**config.mk**
```make
export PLATFORM = ihp-sg13g2
export DESIGN_NAME = wb_regfile
export DESIGN_NICKNAME = d
export VERILOG_FILES = /design/src/rtl/wb_regfile.sv
export SDC_FILE = /design/constraint.sdc
export NUM_CORES = 2
export LEC_CHECK = 0
export BUFFER_PORTS_ARGS = -buffer_cell sg13g2_buf_2
export CAP_MARGIN = 20
export CORE_UTILIZATION = 30
export DETAILED_ROUTE_END_ITERATION = 10
export GPL_ROUTABILITY_DRIVEN = 0
export GPL_TIMING_DRIVEN = 1
export PLACE_DENSITY = 0.55
export SYNTH_ARGS = -nofsm -noshare
export SYNTH_HDL_FRONTEND = slang
export SYNTH_SLANG_ARGS = --single-unit
```
**constraint.sdc**
```tcl
create_clock -name clk -period 1.11 [get_ports clk]
set_input_delay 0.1665 -clock clk [delete_from_list [all_inputs] [get_ports clk]]
set_output_delay 0.1665 -clock clk [all_outputs]
set_load 0.02 [all_outputs]
```
**src/rtl/wb_regfile.sv**
```systemverilog
// wb_regfile -- write-back stage register plus 32x32 architectural register file.
//
// The memory-access result (regData_i/regAddr_i/regWr_i) is captured into the
// WB slot on every edge. On the next edge the slot commits to the GPR array.
// While the slot waits to commit, it bypasses to the two combinational read
// ports. The slot is also exported as a forwarding source for execute.
//
// Ports
//   clk, rst               clock; asynchronous active-low reset
//   regData_i/regAddr_i/   result, destination and write enable from the
//   regWr_i                memory-access stage
//   rAddr1/rAddr2          read indices
//   rData1/rData2          combinational read data (r0 reads 0, slot bypass)
//   fwdData/fwdAddr/fwdWr  WB slot copy; fwdWr is cleared for r0
//   retireCnt              committed-write counter
//
// Optional feature: define WB_RETIRE_CNT_EN to build retireCnt. Without the
// macro, retireCnt is tied to zero and no counter logic is built.

// One read port: r0 reads zero, a pending slot write wins, else the array.
module wb_rd_port #(
  parameter int DATA_W  = 32,
  parameter int ADDR_W  = 5,
  parameter int REG_NUM = 32
) (
  input  logic [REG_NUM-1:0][DATA_W-1:0] gpr,
  input  logic                           byp_wr,
  input  logic [ADDR_W-1:0]              byp_addr,
  input  logic [DATA_W-1:0]              byp_data,
  input  logic [ADDR_W-1:0]              raddr,
  output logic [DATA_W-1:0]              rdata
);
  always_comb begin
    rdata = gpr[raddr];
    if (raddr == '0)                         rdata = '0;
    else if (byp_wr && byp_addr == raddr)    rdata = byp_data;
  end
endmodule

module wb_regfile #(
  parameter int DATA_W  = 32,
  parameter int ADDR_W  = 5,
  parameter int REG_NUM = 32
) (
  input  logic              clk,
  input  logic              rst,
  input  logic [DATA_W-1:0] regData_i,
  input  logic [ADDR_W-1:0] regAddr_i,
  input  logic              regWr_i,
  input  logic [ADDR_W-1:0] rAddr1,
  input  logic [ADDR_W-1:0] rAddr2,
  output logic [DATA_W-1:0] rData1,
  output logic [DATA_W-1:0] rData2,
  output logic [DATA_W-1:0] fwdData,
  output logic [ADDR_W-1:0] fwdAddr,
  output logic              fwdWr,
  output logic [31:0]       retireCnt
);
  localparam int NUM_RD = 2;

  // WB slot
  logic [DATA_W-1:0] wb_data_q, wb_data_d;
  logic [ADDR_W-1:0] wb_addr_q, wb_addr_d;
  logic              wb_wr_q,   wb_wr_d;
  logic              commit;

  // GPR array; entry 0 is never written and stays at its reset value.
  logic [REG_NUM-1:0][DATA_W-1:0] gpr_q, gpr_d;

  // A write to r0 is not a real write, so it neither commits nor forwards.
  assign commit = wb_wr_q && (wb_addr_q != '0);

  always_comb begin
    wb_data_d = regData_i;
    wb_addr_d = regAddr_i;
    wb_wr_d   = regWr_i;
    gpr_d     = gpr_q;
    if (commit) gpr_d[wb_addr_q] = wb_data_q;
  end

  always_ff @(posedge clk or negedge rst) begin
    if (!rst) begin
      wb_data_q <= '0;
      wb_addr_q <= '0;
      wb_wr_q   <= 1'b0;
      gpr_q     <= '0;
    end else begin
      wb_data_q <= wb_data_d;
      wb_addr_q <= wb_addr_d;
      wb_wr_q   <= wb_wr_d;
      gpr_q     <= gpr_d;
    end
  end

  assign fwdData = wb_data_q;
  assign fwdAddr = wb_addr_q;
  assign fwdWr   = commit;

  // Read ports
  logic [NUM_RD-1:0][ADDR_W-1:0] rd_addr;
  logic [NUM_RD-1:0][DATA_W-1:0] rd_data;

  assign rd_addr[0] = rAddr1;
  assign rd_addr[1] = rAddr2;

  for (genvar p = 0; p < NUM_RD; p++) begin : g_rd
    wb_rd_port #(.DATA_W(DATA_W), .ADDR_W(ADDR_W), .REG_NUM(REG_NUM)) u_rd (
      .gpr      (gpr_q),
      .byp_wr   (commit),
      .byp_addr (wb_addr_q),
      .byp_data (wb_data_q),
      .raddr    (rd_addr[p]),
      .rdata    (rd_data[p])
    );
  end

  assign rData1 = rd_data[0];
  assign rData2 = rd_data[1];

`ifdef WB_RETIRE_CNT_EN
  // The counter advances on the edge where the array is actually written.
  // It wraps silently.
  logic [31:0] cnt_q, cnt_d;

  always_comb begin
    cnt_d = cnt_q;
    if (commit) cnt_d = cnt_q + 32'd1;
  end

  always_ff @(posedge clk or negedge rst) begin
    if (!rst) cnt_q <= '0;
    else      cnt_q <= cnt_d;
  end

  assign retireCnt = cnt_q;
`else
  assign retireCnt = 32'd0;
`endif

endmodule

```
Yosys cells after proc, flatten, opt, wreduce, memory -nomap -nowiden
Index checks and enable logic that the tools add are counted.
- magnitude comparators: 4
- equal/unequal tests: 2
- mux-type cells: 11
- reductions and logical operators: 7
- operator list (cell ; count):
    bitwise mux 1024 bit ; 1
    binary-select mux 32 bit (select 5 bit) ; 2
    2-to-1 mux 32 bit ; 7
    demux 32 bit (select 5 bit) ; 1
    less-than comparator 5 x 6 -> 1 bit (second input constant) ; 3
    == test 5 bit ; 2
    logical NOT 5 bit ; 2
    greater-or-equal comparator 5 x 1 -> 1 bit (second input constant) ; 1
    nonzero test 5 bit ; 1
    logical AND 1 bit ; 4
- register bits: 1062
- input port bits: 50
- output and inout bits: 134

Depth between registers and ports, before layout
- depth in word-level cells: 5
- mapped depth: 10

Modules after synthesis
A second synthesis with hierarchy kept.
- cell total of the unflattened synthesis: 3937
- area, all modules: 105205.9 um^2
- by module, submodules not included (module ; instances ; cells each ; area an instance (um^2) ; seq. area each (um^2)):
    wb_regfile ; 1 ; 2371 ; 73615.7 ; 50458.5
    wb_rd_port ; 2 ; 783 ; 15795.1 ; 0.0

Worst setup path before layout
OpenSTA, ideal clock, no wires.
- path kind: flip-flop to output port
- start point: register wb_addr_q[3], in the netlist fwdAddr[3]
- end point: output port rData2[20]
- arrival time: 1223 ps
- required time: 943 ps
- slack: -280 ps
- stages on the path, launching flop included: 8
- cells stage by stage: dfrbpq_1 buf_8 nor3_2 a21oi_1 and4_1 buf_8 or4_1 o21ai_1
- word-level cells in the longest chain between the ends: 5
- elaborated cells on any way between the ends: 6
- those cells by class: 1 x eq/ne; 2 x mux; 3 x reduce/logical
- ends and longest elaborated chain (element ; RTL line ; source):
    start: declaration ; 63 ; logic [ADDR_W-1:0] wb_addr_q, wb_addr_d;
    start signal: assignment ; 89 ; wb_addr_q <= wb_addr_d;
    nonzero test 5 bit ; 71 ; assign commit = wb_wr_q && (wb_addr_q != '0);
    logical AND 1 bit ; 71 ;
    net fwdWr ; 56 ; output logic fwdWr,
    logical AND 1 bit ; 36 ; else if (byp_wr && byp_addr == raddr) rdata = byp_data;
    2-to-1 mux 32 bit ; 36 ;
    2-to-1 mux 32 bit ; 35 ; if (raddr == '0) rdata = '0;
    end: declaration ; 53 ; output logic [DATA_W-1:0] rData2,
The timed path passes the listed nets, and every way through them passes these cells.

Worst setup path in the final report
- start point: register wb_addr_q[4], in the netlist fwdAddr[4]
- end point: output port rData1[8]
- word-level cells in the longest chain between the ends: 5
- elaborated cells on any way between the ends: 6
- those cells by class: 1 x eq/ne; 2 x mux; 3 x reduce/logical
- ends and longest elaborated chain (element ; RTL line ; source):
    nonzero test 5 bit ; 71 ;
    logical AND 1 bit ; 71 ;
    logical AND 1 bit (*) ; 36 ;
    2-to-1 mux 32 bit (*) ; 36 ;
    2-to-1 mux 32 bit (*) ; 35 ;
    end: declaration ; 52 ; output logic [DATA_W-1:0] rData1,
Every way passes the cells marked *; elsewhere a longest branch is shown, timed or not.

==> results.md <==
- Fill count: 20159
- Slew Limit Fails: 0
- Post-DP HPWL: 226.0 mm
- Initial antenna violation count: 1
- Design area: 0.1338 mm^2
- R2r worst-path depth: 11
- Data required time of the worst path: 0.94 ns
- Largest net degree at the start of global routing: 17
- Sink Count: 1030
- RSZ-0062 raised after global routing: true
- Metal2 WL: 153.8 mm
- Pleak: 14.46 uW
- DR iter-0 viols: 2253
- Diodes inserted: 0
- # Max-Cap Violations: 0
- Starting density of the core: 30.17%
- Hold path endpoint: fwdData[0]
- Antenna viol nets, final: 0
- Fin. Hold Viols: 0
- Core area: 0.3445 mm^2
- NumNets Final: 5994
- Bufs on Longest Clock Path: 4
- DR vias/cell: 6.979
- Worst Slack Setup Final: -1.149 ns
- Die footprint: 0.3889 mm^2
- Reg2Reg Launch Point: fwdAddr[2]
- Placed cell area: 0.1220 mm^2
- Total grt overflow: 0
- Top Ports: 184
- Die Ht: 623.6 um
- Synth area leader: dfrbpq_1
- Max-fanout violation count: 1
- Crit Reg-Reg Endpoint: gpr_q[197]
- Rel. slew slack: 82.92%
- Placed Cells: 5680
- First-pass GRT wire length: 411.6 mm
- Total iterations of the first detailed-routing run: 5
- Post-synth cell types: 37
- WL Metal3: 135.2 mm
- IO Port Bufs: 151
- GR Util All Layers: 9.591%
- Most frequent cells in the layout: buf_1 (1128), mux2_1 (1067), dfrbpq_1 (1024), mux4_1 (452), buf_2 (394)
- Final cell count without fillers: 5944
- FF-to-FF setup slack: -0.39 ns
- TAP cells: 0
- Cells after Synth: 4079
- Worst Path Max Fanout: 5
- Violated checks: max-fanout violations, negative setup slack
- Drt wl/cell: 49.71 um
- Hold Crit Class: in -> reg
- Ranking of synthesized cells by area: dfrbpq_1 (49%), mux2_1 (19%), mux4_1 (17%)
- WP data arrival: 2.09 ns
- H-tree Lvls: 5
- # setup viols final: 1064
- Ys flop type: dfrbpq_1
- Overall power: 116800 uW
- Clock Latency Late Sink: 0.43 ns
- Top-area cell type share of the netlist area: 48.55%
- Tmin final: 2.259 ns
- Synthesis-to-layout area growth: 28.73%
- Hold path startpoint: regData_i[0]
- Peak VDD IR: 0.01958 V
- Share of cells above drive strength 1: 21.74%
- Worst-margin pin slew: 0.4282 ns
- Drt total wl: 295.5 mm
- CP Launch Type: flip-flop
- Register bit total from synthesis: 1030
- CP Capture Type: output pin
- Core Util, Final: 38.83%
- Fmax: 442.7 MHz
- Clock Skews: 0.01239 ns
- Final period utilization: 203.5%
- Most common cell after layout, fill and taps aside: buf_1
- FP Rows: 155
- CTS tree: done
- Critical path type: reg -> out
- Vias in the first global route: 44439
- Syn_area_per_cell: 25.48 um^2
- Number of cells on the worst hold path: 2
- Mapped Area: 0.1039 mm^2
- WL Metal4: 6.501 mm
- Drt drc: 0
- Clock slew at reported path FFs: 0.03 ns
- YS warnings: 1
- Register area share after synthesis: 48.55%
- TritonCTS Buffers: 178
- Power density cells: 873.1 mW/mm^2
- Status: finished with violations
- Detailed-route via count: 41483
- Die Wd: 623.6 um
- Root buffer cell: buf_16
-- state kept, by name, summed over array words and instances (netlist names) --
name and flops:
fwdData 32, fwdAddr 5, gpr_q 992, wb_wr_q 1
-- area by class of cell --
type	instances	area [um^2]	area share, %
flip-flops and latches	1030	50470	37.72
clock buffers	179	8119	6.069
multi-input cells	2472	45710	34.17
repair buffers	2188	29010	21.68
tie cells	32	232.2	0.1736
inverters	42	237.7	0.1777
clock inverters	1	7.258	0.005425
-- kinds of logic (layout without fill, tap and decap cells) --
kind of cell | count (synthesis) | in the layout | share of synthesized area, %
muxes | 1520 | 1520 | 35.22
DFF | 1030 | 1030 | 48.55
and+or+nand+nor | 703 | 703 | 5.913
buffers and inverters | 576 | 2410 | 7.722
AOI/OAI and AO/OA | 240 | 240 | 2.463
xor gates and xnor gates | 9 | 9 | 0.1257
other | 1 | 32 | 0.006983
-- worst max path at each step --
stage | start | to | slack, ns | depth (start not counted)
2_1_floorplan | fwdAddr[4] | rData1[10] | -0.19 | 7
3_3_place_gp | rAddr1[0] | rData1[15] | -0.98 | 10
3_5_place_dp | rAddr1[0] | rData1[15] | -0.98 | 10
4_1_cts | fwdAddr[4] | rData1[28] | -1.30 | 10
5_1_grt | fwdAddr[4] | rData1[8] | -1.44 | 10
6_report | fwdAddr[4] | rData1[8] | -1.15 | 10
-- cells in the mapped netlist, types with 71 or more instances --
master,number
mux2_1,1068
dfrbpq_1,1030
buf_2,71
buf_8,160
nand2_1,183
nand3_1,129
buf_1,184
o21ai_1,87
nand2b_1,129
buf_4,109
mux4_1,452
nor2_1,97
-- routing by layer --
| layer | part of all wire (%) | global-route usage (%) |
|---|---|---|
| Metal4 | 2.2 | 0.2558 |
| Metal3 | 46 | 16.02 |
| Metal2 | 52 | 22.61 |
| Metal5 | 0 | 0 |
-- worst max-delay path: stages, from the launching register on --
cell and delay (ns):
dfrbpq_2 0.21, buf_1 0.09, nand2_2 0.04, a221oi_1 0.36
and2_2 0.24, buf_16 0.09, buf_16 0.07, nand3b_1 0.07
nand3_1 0.25, buf_4 0.15, buf_8 0.08
-- where the power goes --
part           internal, uW  switching (uW)  total, uW
Clock                 23500           12500      36000
Combinational         11300            7160      18500
Sequential            59200            3070      62300
Total                 94000           22800     117000
-- per-stage QoR --
step	hold slack, ns	TNS, ns	setup slack [ns]
3_5_place_dp	0.2574	-390.13	-0.9787
3_3_place_gp	0.2577	-377.96	-0.9782
6_report	0.1972	-335.06	-1.149
2_1_floorplan	0.1986	-8.710	-0.1852
4_1_cts	0.02598	-326.11	-1.304
5_1_grt	0.01932	-438.75	-1.442
-- what timing repair did --
| item | in CTS | in global routing |
|---|---|---|
| setup buffers | 32 | 37 |
| hold buffers | 39 | 0 |
| endpoints found under the hold margin | 39 | 0 |
| gates resized for setup | 189 | 97 |
| endpoints found under the setup margin | 1089 | 1094 |
| pin swaps | 30 | 37 |
No activity file was read; power rests on OpenSTA's default activity.
